## config.mk

```make
export PLATFORM = asap7
export DESIGN_NAME = tick_timeout_counter_flat
export DESIGN_NICKNAME = d
export VERILOG_FILES = /design/src/rtl/tick_timeout_counter_if.sv /design/src/rtl/tick_timeout_counter.sv /design/src/flat_wrapper.sv
export SDC_FILE = /design/constraint.sdc
export NUM_CORES = 1
export LEC_CHECK = 0
export ABC_CLOCK_PERIOD_IN_PS = 465
export BUFFER_PORTS_ARGS = -buffer_cell BUFx2_ASAP7_75t_R
export CAP_MARGIN = 25
export CORE_MARGIN = 1
export CORE_UTILIZATION = 50
export CORNER = TC
export DETAILED_ROUTE_END_ITERATION = 6
export PLACE_DENSITY = 0.74
export SETUP_SLACK_MARGIN = 20.0
export SLEW_MARGIN = 10
export SYNTH_ARGS = -nofsm -noshare
export SYNTH_HDL_FRONTEND = slang
export SYNTH_SLANG_ARGS = --single-unit
```

## constraint.sdc

```tcl
# times in ps, capacitances in fF
create_clock -name clk -period 465 [get_ports clk]
set_clock_uncertainty 15 [all_clocks]
set_input_delay 46.5 -clock clk [delete_from_list [all_inputs] [get_ports clk]]
set_output_delay 46.5 -clock clk [all_outputs]
set_load 2 [all_outputs]
```

## src/rtl/tick_timeout_counter_if.sv

```systemverilog
// Control and status bundle between the tick timeout counter and its controller.
// The master drives the controls and the counter (slave) returns its registered status.
interface tick_timeout_counter_if #(
  parameter int CNT_W = 16
);
  logic             enable;
  logic             tick_in;
  logic             restart;
  logic             tc_load;
  logic [CNT_W-1:0] tc_value;
  logic             mode_load;
  logic             mode_in;
  logic [CNT_W-1:0] count;
  logic             timeout;
  logic             done;
  logic             busy;

  modport master (
    output enable, tick_in, restart, tc_load, tc_value, mode_load, mode_in,
    input  count, timeout, done, busy
  );

  modport slave (
    input  enable, tick_in, restart, tc_load, tc_value, mode_load, mode_in,
    output count, timeout, done, busy
  );
endinterface

```

## src/rtl/tick_timeout_counter.sv

```systemverilog
// Counts tick strobes up to a loadable terminal count and pulses timeout; periodic or one-shot.
// All outputs are registered (one cycle after the causing input); there is no backpressure.
module tick_timeout_counter #(
  parameter int CNT_W      = 16,
  parameter int DEFAULT_TC = 100,
  parameter bit ONE_SHOT   = 1'b0
) (
  input  logic                  clk,
  input  logic                  rst,
  tick_timeout_counter_if.slave bus
);

  typedef enum logic [1:0] {
    IDLE = 2'd0,
    RUN  = 2'd1,
    DONE = 2'd2
  } state_e;

  localparam logic [CNT_W-1:0] TC_RST = (DEFAULT_TC < 1) ? CNT_W'(1) : CNT_W'(DEFAULT_TC);

  state_e           state_q, state_d;
  logic [CNT_W-1:0] count_q, count_d;
  logic [CNT_W-1:0] tc_q, tc_d;
  logic             mode_q, mode_d;
  logic             timeout_q, timeout_d;
  logic             done_q, done_d;
  logic             busy_q, busy_d;

  logic [CNT_W-1:0] tc_load_val;
  logic             terminal;

  // A terminal count of zero would never expire, so it is treated as one.
  assign tc_load_val = (bus.tc_value == '0) ? CNT_W'(1) : bus.tc_value;
  assign terminal    = (count_q == (tc_q - CNT_W'(1)));

  always_ff @(posedge clk) begin
    if (!rst) begin
      state_q   <= IDLE;
      count_q   <= '0;
      tc_q      <= TC_RST;
      mode_q    <= ONE_SHOT;
      timeout_q <= 1'b0;
      done_q    <= 1'b0;
      busy_q    <= 1'b0;
    end else begin
      state_q   <= state_d;
      count_q   <= count_d;
      tc_q      <= tc_d;
      mode_q    <= mode_d;
      timeout_q <= timeout_d;
      done_q    <= done_d;
      busy_q    <= busy_d;
    end
  end

  always_comb begin
    state_d   = state_q;
    count_d   = count_q;
    tc_d      = tc_q;
    mode_d    = mode_q;
    timeout_d = 1'b0;

    if (!bus.enable) begin
      state_d = IDLE;
      count_d = '0;
    end else begin
      // Register loads happen whenever enabled; the priority chain below only decides
      // what the count and state do in the same cycle.
      if (bus.tc_load) begin
        tc_d = tc_load_val;
      end
      if (bus.mode_load) begin
        mode_d = bus.mode_in;
      end

      if (bus.restart) begin
        state_d = RUN;
        count_d = '0;
      end else begin
        case (state_q)
          IDLE: begin
            state_d = RUN;
            count_d = '0;
          end
          RUN: begin
            if (bus.tc_load) begin
              count_d = '0;
            end else if (bus.tick_in) begin
              if (terminal) begin
                count_d   = '0;
                timeout_d = 1'b1;
                if (mode_q) begin
                  state_d = DONE;
                end
              end else begin
                count_d = count_q + CNT_W'(1);
              end
            end
          end
          DONE: begin
            count_d = '0;
          end
          default: begin
            state_d = IDLE;
            count_d = '0;
          end
        endcase
      end
    end

    done_d = (state_d == DONE);
    busy_d = (state_d == RUN);
  end

  assign bus.count   = count_q;
  assign bus.timeout = timeout_q;
  assign bus.done    = done_q;
  assign bus.busy    = busy_q;

  a_tc_nonzero:   assert property (@(posedge clk) disable iff (!rst) tc_q != '0);
  a_count_in_rng: assert property (@(posedge clk) disable iff (!rst) count_q < tc_q);
  a_done_not_run: assert property (@(posedge clk) disable iff (!rst) !(done_q && busy_q));

endmodule

```

## src/flat_wrapper.sv

```systemverilog
// flat-port wrapper written by rule: the top's interface ports become plain ports
module tick_timeout_counter_flat 
#(
  parameter int CNT_W      = 16,
  parameter int DEFAULT_TC = 100,
  parameter bit ONE_SHOT   = 1'b0
)
  (clk, rst, bus_enable, bus_tick_in, bus_restart, bus_tc_load, bus_tc_value, bus_mode_load, bus_mode_in, bus_count, bus_timeout, bus_done, bus_busy);
  tick_timeout_counter_if #(.CNT_W(CNT_W)) bus_i ();
  input  logic clk;
  input  logic rst;
  input wire logic [$bits(bus_i.enable)-1:0] bus_enable;
  input wire logic [$bits(bus_i.tick_in)-1:0] bus_tick_in;
  input wire logic [$bits(bus_i.restart)-1:0] bus_restart;
  input wire logic [$bits(bus_i.tc_load)-1:0] bus_tc_load;
  input wire logic [$bits(bus_i.tc_value)-1:0] bus_tc_value;
  input wire logic [$bits(bus_i.mode_load)-1:0] bus_mode_load;
  input wire logic [$bits(bus_i.mode_in)-1:0] bus_mode_in;
  output wire logic [$bits(bus_i.count)-1:0] bus_count;
  output wire logic [$bits(bus_i.timeout)-1:0] bus_timeout;
  output wire logic [$bits(bus_i.done)-1:0] bus_done;
  output wire logic [$bits(bus_i.busy)-1:0] bus_busy;
  assign bus_i.enable = bus_enable;
  assign bus_i.tick_in = bus_tick_in;
  assign bus_i.restart = bus_restart;
  assign bus_i.tc_load = bus_tc_load;
  assign bus_i.tc_value = bus_tc_value;
  assign bus_i.mode_load = bus_mode_load;
  assign bus_i.mode_in = bus_mode_in;
  assign bus_count = bus_i.count;
  assign bus_timeout = bus_i.timeout;
  assign bus_done = bus_i.done;
  assign bus_busy = bus_i.busy;
  tick_timeout_counter #(.CNT_W(CNT_W), .DEFAULT_TC(DEFAULT_TC), .ONE_SHOT(ONE_SHOT)) u_core (.clk(clk), .rst(rst), .bus(bus_i));
endmodule
```

==> metrics, run 1 <==
Tmin final approximately 410 ps; Post-Syn Nets about 260; Final Core Density between 50% and 60%; WP data required roughly 490 ps; PnR worst setup slack approximately 56 ps; clk buf depth 2; status finished, final reports clean; switch share between 20% and 30%; leakage approximately 31 nW; Cell variety after synth 29; crit path kind reg2reg; ANT nets after route 0; CP Launch Type register; pwr dens between 4000 and 5000 nW/um^2; synth top area cells DFFHQNx1, NAND2x1, OA211x2; area of the mapped netlist 30.27 um^2; Reg2Reg Setup Slack about 56 ps; Least-Margin Pin Slew 269.4 ps; Routed M4 length roughly 49 um; Combinational Power Share between 15 and 20%; dpl ws 58.15 ps; clock latency at the later pin of the worst-skew pair roughly 52 ps; Mean Syn Cell Area approximately 0.13 um^2; Setup Buffers After CTS 0; share of cells above drive strength 1 between 40% and 50%; I/O Pins 43; DRC 0; power share of the sequential group between 50 and 60%; die height just under 10 um; sequential cell area fraction in the yosys report a little over a third; Worst-path clk slew 34 ps; most frequent cells in the layout BUFx2, DFFHQNx1, NAND2x1, INVx1, OA211x2; Horiz. Die Dim between 9 and 10 um; setup TNS 0 ps; M3 wire length roughly 240 um; # fillers roughly 340; top-area cell type share of the netlist area 34.68%; Hold Buf Count CTS 0; FF-to-FF Start u_core.tc_q[2]; CTS tree done; worst min-delay path class in2reg; DPL Wire Length roughly 420 um; GPL Wtd Cong approximately 0.54; Layout Cells excl Fill 335; Slew Limit Headroom 15.82%; worst vdd ir roughly 1300 uV; core area between 50 and 60 um^2; HP Start bus_mode_in; Gate Count Post-Synth roughly 240; clock root buffer BUFx2; Hold Slack roughly 6.2 ps; CP max FO 17; # nets final 302; all-layer global routing usage 7.168%; Ys Warns 1; Setup violations, final 0; die area roughly 96 um^2; vias per inst 6.519; global-route wire length before repair ~910 um; vias in the first global route about 2k; Multi-input gate area 17.80 um^2; Initial Utilization roughly 52%; clk sinks 36; Final Hold Fails 0; cts repair resizes 0; standard-cell rows 28; Hold Path Depth 2; IO Port Bufs 42; max_cap viols 0; gr ovfl total 0; f_max 2444 MHz; Routed WL per cell approximately 1.6 um; dominant cell type by area after synthesis DFFHQNx1; internal power ~0.13 mW; Register Area between 10 and 15 um^2; Synth Register Bits 36; drt first pass iters 3; Reg2Reg Depth 7; H-tree depth 2; CTS Buf Count 5; crit path DAT 433 ps; Detailed Route Iter0 Violations about 70; Slew Viols, Final 0; total wire length ~540 um; Vias between 2k and 2.5k; Placed Cells between 300 and 400; largest net degree at the start of global routing 33; clock network power share between 20% and 30%; Worst setup EP type register; synth-to-layout area growth 15.56%; end of the worst register-to-register path u_core.bus.count[13]; M2 Wirelength 230 um; worst hold endpoint u_core.mode_q; commonest non-fill, non-tap cell in the layout BUFx2; n_diodes 0; switching power 0.04436 mW; RSZ-0062 raised after global routing no; fin crit share 87.98%
[logic make-up (layout without fill, tap and decap cells)]
group           count (synthesis)  count (layout)  share of synthesized area, %
flops                          36              36                         34.68
buf+inv                        38              80                         6.503
xor+xnor                       23              23                         12.24
compound gates                 35              35                         13.01
simple gates                  105             105                         33.57
[layer usage]
metal	global-route usage, %	share of wire (%)
M2	16.98	43
M3	12.49	45
M4	3.687	9.1
M5	2.140	3.0
M6	0	0
M7	0	0
[through the flow]
| stage | total power [mW] | instance area (um^2) |
|---|---|---|
| floorplan | 0.1223 | 30.27 |
| global placement | 0.1283 | 34.35 |
| detailed placement | 0.1285 | 34.35 |
| CTS | 0.1739 | 34.98 |
| global route | 0.1780 | 34.98 |
| finish | 0.1728 | 34.98 |
[how the worst max path moves through the flow]
stage,endpoint,depth (start not counted),from
global placement,u_core.bus.count[14],7,u_core.tc_q[2]
detailed placement,u_core.bus.count[14],7,u_core.tc_q[2]
finish,u_core.bus.count[13],7,u_core.tc_q[2]
floorplan,u_core.bus.count[10],8,u_core.tc_q[2]
global route,u_core.bus.count[10],7,u_core.tc_q[2]
CTS,u_core.bus.count[13],7,u_core.tc_q[2]
[cell usage after synthesis (all sizes together)]
| cell | n |
|---|---|
| DFFHQN | 36 |
| NAND2 | 31 |
| INV | 29 |
| AND4 | 21 |
| OA211 | 19 |
| AND3 | 13 |
| XNOR2 | 13 |
| XOR2 | 10 |
| BUF | 9 |
| OR3 | 9 |
| NOR2 | 6 |
| OR4 | 6 |
| AO21 | 5 |
| OR2 | 5 |
| AND2 | 4 |
| OA21 | 4 |
| OR5 | 4 |
| AND5 | 3 |
| AOI21 | 3 |
| NOR3 | 2 |
| OAI21 | 2 |
| AO221 | 1 |
| AOI22 | 1 |
| NAND3 | 1 |
[area by class of cell]
cell class	count	share of cell area [%]
clock buffers	8	1.792
repair buffers	43	9.004
multi-input cells	163	50.90
well taps	56	4.669
flip-flops and latches	36	30.01
inverters	29	3.627
[power by group through the flow]
stage	Combinational [mW]	Sequential (mW)	Clock (mW)
floorplan	0.0209	0.101	0
global placement	0.0264	0.102	0
detailed placement	0.0265	0.102	0
CTS	0.0267	0.0980	0.0493
global route	0.0279	0.0982	0.0519
finish	0.0267	0.0980	0.0482
[flip-flops by register name, indices dropped and copies added (netlist names)]
name                cells
u_core.bus.count       16
u_core.bus.done         1
u_core.bus.busy         1
u_core.mode_q           1
u_core.tc_q            16
u_core.bus.timeout      1
[worst max-delay path, cell delays in order, from the launching register on]
cell and delay [ps]:
DFFHQNx1 75, AND4x2 55, AND5x1 47, XNOR2x2 37
OA211x2 35, OA211x2 45, NAND2x2 39, AND4x2 45
(Power assumes the default switching activity.)
==> run 2, diff against run 1 <==
--- a/config.mk
+++ b/config.mk
@@ -5,7 +5,7 @@
 export SDC_FILE = /design/constraint.sdc
 export NUM_CORES = 1
 export LEC_CHECK = 0
-export ABC_CLOCK_PERIOD_IN_PS = 465
+export ABC_CLOCK_PERIOD_IN_PS = 385
 export BUFFER_PORTS_ARGS = -buffer_cell BUFx2_ASAP7_75t_R
 export CAP_MARGIN = 25
 export CORE_MARGIN = 1
@@ -13,6 +13,7 @@
 export CORNER = TC
 export DETAILED_ROUTE_END_ITERATION = 6
 export PLACE_DENSITY = 0.74
+export REMOVE_ABC_BUFFERS = 1
 export SETUP_SLACK_MARGIN = 20.0
 export SLEW_MARGIN = 10
 export SYNTH_ARGS = -nofsm -noshare
==> constraint.sdc (replaced) <==
# times in ps, capacitances in fF
create_clock -name clk -period 385 [get_ports clk]
set_clock_uncertainty 15 [all_clocks]
set_input_delay 38.5 -clock clk [delete_from_list [all_inputs] [get_ports clk]]
set_output_delay 38.5 -clock clk [all_outputs]
set_load 2 [all_outputs]
==> metrics, run 2 (synthesis results as in run 1) <==
status finished, final reports clean (unchanged); Final Hold Fails 0 (unchanged); core area 58.38 um^2 (unchanged); setup TNS 0 ps (unchanged); Setup violations, final 0 (unchanged); Slew Viols, Final 0 (unchanged); drt first pass iters 4 (was 3); crit path DAT 386 ps (was 433 ps); all-layer global routing usage 7.508% (was 7.168%); Multi-input gate area 18.21 um^2 (was 17.80 um^2); I/O Pins 43 (unchanged); Register Area 10.50 um^2 (unchanged); max_cap viols 0 (unchanged); Layout Cells excl Fill 379 (was 335); IO Port Bufs 42 (unchanged); Routed WL per cell 1.509 um (was 1.603 um); die height 9.780 um (unchanged); Initial Utilization 51.85% (unchanged); RSZ-0062 raised after global routing yes (was no); power share of the sequential group 49.4% (was 56.7%); DRC 0 (unchanged); commonest non-fill, non-tap cell in the layout BUFx2 (unchanged); internal power 0.1771 mW (was 0.1284 mW); # nets final 346 (was 302); standard-cell rows 28 (unchanged); Final Core Density 66.96% (was 59.92%); Slew Limit Headroom 38.81% (was 15.82%); Horiz. Die Dim 9.780 um (unchanged); most frequent cells in the layout BUFx2, DFFHQNx1, NAND2x1, INVx1, BUFx3 (was BUFx2, DFFHQNx1, NAND2x1, INVx1, OA211x2); cell area after layout 39.09 um^2 (was 34.98 um^2); WP data required 410 ps (was 489 ps); worst vdd ir 1595 uV (was 1326 uV); Hold Slack 3.039 ps (was 6.191 ps); switching power 0.05795 mW (was 0.04436 mW); synth-to-layout area growth 29.14% (was 15.56%); GPL Wtd Cong 0.5342 (was 0.5389); vias in the first global route 2,184 (was 2,046); clk sinks 36 (unchanged); die area 95.65 um^2 (unchanged); largest net degree at the start of global routing 24 (was 33); Worst-path clk slew 34 ps (about the same); n_diodes 0 (unchanged); fin crit share 93.82% (was 87.98%); PnR worst setup slack 23.79 ps (was 55.89 ps); gr ovfl total 0 (unchanged); Worst setup EP type register (unchanged); DPL Wire Length 433.5 um (was 420.5 um); # fillers 326 (was 342); Placed Cells 347 (was 327); Power Total 0.2351 mW (was 0.1728 mW); Detailed Route Iter0 Violations 36 (was 69); global-route wire length before repair 947 um (was 908 um); crit path kind reg2reg (unchanged); clk buf depth 2 (unchanged); clock latency at the later pin of the worst-skew pair 53 ps (was 52 ps); worst min-delay path class in2reg (unchanged); Vias 2,406 (was 2,184); dpl ws 0.9441 ps (was 58.15 ps); pwr dens 6014 nW/um^2 (was 4941 nW/um^2); CTS Buf Count 5 (unchanged); Least-Margin Pin Slew 195.8 ps (was 269.4 ps); clock root buffer BUFx2 (unchanged); leakage 37.07 nW (was 30.70 nW); vias per inst 6.348 (was 6.519); Tmin final 361.2 ps (was 409.1 ps); clock network power share 32.6% (was 27.9%); post-place instance area 36.10 um^2 (was 34.35 um^2); switch share 24.65% (was 25.66%); f_max 2768 MHz (was 2444 MHz); ANT nets after route 0 (unchanged); CP max FO 8 (was 17); total wire length 572 um (was 537 um); Combinational Power Share 18.0% (was 15.4%); CP Launch Type register (unchanged); H-tree depth 2 (unchanged); share of cells above drive strength 1 48.61% (was 40.50%); CTS tree done (unchanged)
[run 2: cell type report]
class,count,share of cell area (%)
multi-input combinational,165,46.59
timing repair buffer,85,16.86
sequential,36,26.86
clock buffer,8,2.275
tap,56,4.178
inverter,29,3.245
[run 2: routing by layer]
metal	up-vias	wire length [um]	global-route usage, %
M3	118	267	14.26
M5	0	23	3.057
M2	1262	238	16.86
M6	0	0	0
M7	-	0	0
M4	27	42	2.556
M1	999	-	-
[run 2: path summary, 6_finish.rpt]
path,startpoint,end,slack [ps],cells past startpoint
max,u_core.tc_q[0],u_core.bus.count[2],24,7
min,rst,u_core.tc_q[6],3,2
max reg2reg,u_core.tc_q[0],u_core.bus.count[2],24,7
min reg2reg,u_core.bus.count[8],u_core.bus.count[8],60,2
[run 2: power groups by stage]
stage / registers [mW] / logic, mW / clock network (mW)
after floorplan: 0.123 / 0.0235 / 0
after global placement: 0.121 / 0.0373 / 0
after detailed placement: 0.121 / 0.0375 / 0
after CTS: 0.116 / 0.0416 / 0.0773
after global routing: 0.116 / 0.0441 / 0.0804
final: 0.116 / 0.0423 / 0.0767
[run 2: worst max-delay path: stages (launching register included)]
cell and delay [ps]:
DFFHQNx1 61, AND4x2 47, AND5x1 42, XNOR2x2 36
OA211x2 34, OA211x2 48, NAND2x2 29, AND4x1 35
[run 2: repair_timing]
action | in CTS | in global routing
hold buffers | 16 | 0
pin swaps | 3 | 16
setup buffers | 5 | 1
gates cloned | 1 | 1
hold endpoints to repair | 16 | 0
setup endpoints to repair | 17 | 17
gates resized for setup | 1 | 1
==> run 3, diff against run 2 <==
--- a/config.mk
+++ b/config.mk
@@ -11,6 +11,7 @@
 export CORE_MARGIN = 1
 export CORE_UTILIZATION = 50
 export CORNER = TC
+export CTS_BUF_LIST = BUFx4_ASAP7_75t_R BUFx8_ASAP7_75t_R
 export DETAILED_ROUTE_END_ITERATION = 6
 export PLACE_DENSITY = 0.74
 export REMOVE_ABC_BUFFERS = 1
==> metrics, run 3 (synthesis results as in run 1) <==
status finished, final reports clean (unchanged); Placed Cells 347 (unchanged); standard-cell rows 28 (unchanged); critical path's slowest cell DFFHQNx1 (unchanged); IO Port Bufs 42 (unchanged); RSZ-0062 raised after global routing no (was yes); leakage 36.63 nW (was 37.07 nW); dpl ws 0.9441 ps (unchanged); crit path DAT 385 ps (was 386 ps); Slew Viols, Final 0 (unchanged); Setup violations, final 0 (unchanged); Layout Cells excl Fill 377 (was 379); GPL Wtd Cong 0.5342 (unchanged); synth-to-layout area growth 28.32% (was 29.14%); M3 wire length 261 um (was 267 um); largest net degree at the start of global routing 24 (unchanged); DPL Wire Length 433.5 um (unchanged); internal power 0.1712 mW (was 0.1771 mW); worst min-delay path class in2reg (unchanged); Critical Path Most Common Cell OA211x2 (unchanged); Routed WL per cell 1.499 um (was 1.509 um); cell area after layout 38.84 um^2 (was 39.09 um^2); Initial Utilization 51.85% (unchanged); switch share 25.13% (was 24.65%); pwr dens 5888 nW/um^2 (was 6014 nW/um^2); Tmin final 357.1 ps (was 361.2 ps); Worst setup EP type register (unchanged); Least-Margin Pin Slew 194.8 ps (was 195.8 ps); Worst-path clk slew 22 ps (was 34 ps); commonest non-fill, non-tap cell in the layout BUFx2 (unchanged); n_diodes 0 (unchanged); global-route wire length before repair 938 um (was 947 um); vias per inst 6.358 (was 6.348); vias in the first global route 2,174 (was 2,184); WP data required 413 ps (was 410 ps); CP cell instances AND4x2 -> AND5x1 -> XNOR2x2 -> OA211x2 -> OA211x2 -> NAND2x2 -> AND4x1 (unchanged); Final Core Density 66.53% (was 66.96%); H-tree depth 2 (unchanged); uppermost layer routed M5 (unchanged); switching power 0.05747 mW (was 0.05795 mW); most frequent cells in the layout BUFx2, DFFHQNx1, NAND2x1, INVx1, BUFx3 (unchanged); share of cells above drive strength 1 48.29% (was 48.61%); PnR worst setup slack 27.88 ps (was 23.79 ps); Detailed Route Iter0 Violations 40 (was 36); Worst path max stage delay 57 ps (was 61 ps); ANT nets after route 0 (unchanged); # fillers 326 (unchanged); Multi-input gate area 18.21 um^2 (unchanged); power share of the sequential group 50.9% (was 49.4%); CTS Buf Count 5 (unchanged); CP max FO 8 (unchanged); Vias 2,397 (was 2,406); clock root buffer BUFx4 (was BUFx2); f_max 2800 MHz (was 2768 MHz); M2 Wirelength 237 um (was 238 um); clk sinks 36 (unchanged); max_cap viols 0 (unchanged); I/O Pins 43 (unchanged); Slew Limit Headroom 39.12% (was 38.81%); crit path kind reg2reg (unchanged); clock network power share 30.7% (was 32.6%); DRC 0 (unchanged); Routed M4 length 42 um (unchanged); die area 95.65 um^2 (unchanged); Combinational Power Share 18.4% (was 18.0%); drt first pass iters 4 (unchanged); CTS tree done (unchanged); fin crit share 92.76% (was 93.82%); CP Launch Type register (unchanged); worst vdd ir 1379 uV (was 1595 uV); post-place instance area 36.10 um^2 (unchanged); total wire length 565 um (was 572 um); core area 58.38 um^2 (unchanged); gr ovfl total 0 (unchanged); Register Area 10.50 um^2 (unchanged); # nets final 344 (was 346); Horiz. Die Dim 9.780 um (unchanged); Final Hold Fails 0 (unchanged); all-layer global routing usage 7.434% (was 7.508%); die height 9.780 um (unchanged); clock latency at the later pin of the worst-skew pair 55 ps (was 53 ps); clk buf depth 2 (unchanged)
[run 3: timing repair]
action                                  4_1_cts  5_1_grt
hold endpoints to repair                     14        1
resized for setup                             1        1
setup buffers                                 5        0
gates cloned                                  1        1
hold buffers                                 14        1
endpoints found under the setup margin       17       14
pin swaps                                     3        8
[run 3: layer usage]
| layer | vias to the layer above | track usage (%) |
|---|---|---|
| M1 | 995 | - |
| M2 | 1253 | 16.79 |
| M3 | 120 | 14.01 |
| M4 | 29 | 2.556 |
| M5 | 0 | 3.057 |
| M6 | 0 | 0 |
| M7 | - | 0 |
[run 3: final cells by class]
cell class	instances	share of cell area (%)
clock buffers	6	1.764
clock inverters	2	0.3003
inverters	29	3.266
multi-input cells	165	46.88
flip-flops and latches	36	27.03
well taps	56	4.204
repair buffers	83	16.55
[run 3: critical path: cells and delay by family, from the launching register on]
family           cells  cell delay (ps)
AO/OA/AOI/OAI        2               82
XOR/XNOR             1               36
flip-flops           1               57
AND/OR/NAND/NOR      4              153
[run 3: worst paths after layout]
path                            start                   to  slack, ps  depth (start not counted)
hold / removal        bus_tc_value[5]       u_core.tc_q[5]          2                          4
setup reg to reg       u_core.tc_q[0]  u_core.bus.count[2]         28                          7
hold reg to reg   u_core.bus.count[8]  u_core.bus.count[8]         62                          2
setup / recovery       u_core.tc_q[0]  u_core.bus.count[2]         28                          7
[run 3: per-stage QoR]
| stage | total power, mW | setup TNS (ps) | hold WS (ps) |
|---|---|---|---|
| floorplan | 0.1464 | -16.36 | 19.58 |
| global placement | 0.1584 | 0 | 59.16 |
| detailed placement | 0.1586 | 0 | 59.64 |
| CTS | 0.2287 | 0 | 0.03508 |
| global route | 0.2347 | 0 | 2.517 |
| finish | 0.2287 | 0 | 1.625 |
[run 3: power groups by stage]
stage          clock network, mW  logic [mW]  registers [mW]
4_1_cts                   0.0709      0.0412           0.117
2_1_floorplan                  0      0.0235           0.123
3_5_place_dp                   0      0.0375           0.121
3_3_place_gp                   0      0.0373           0.121
5_1_grt                   0.0741      0.0439           0.117
6_report                  0.0701      0.0421           0.117
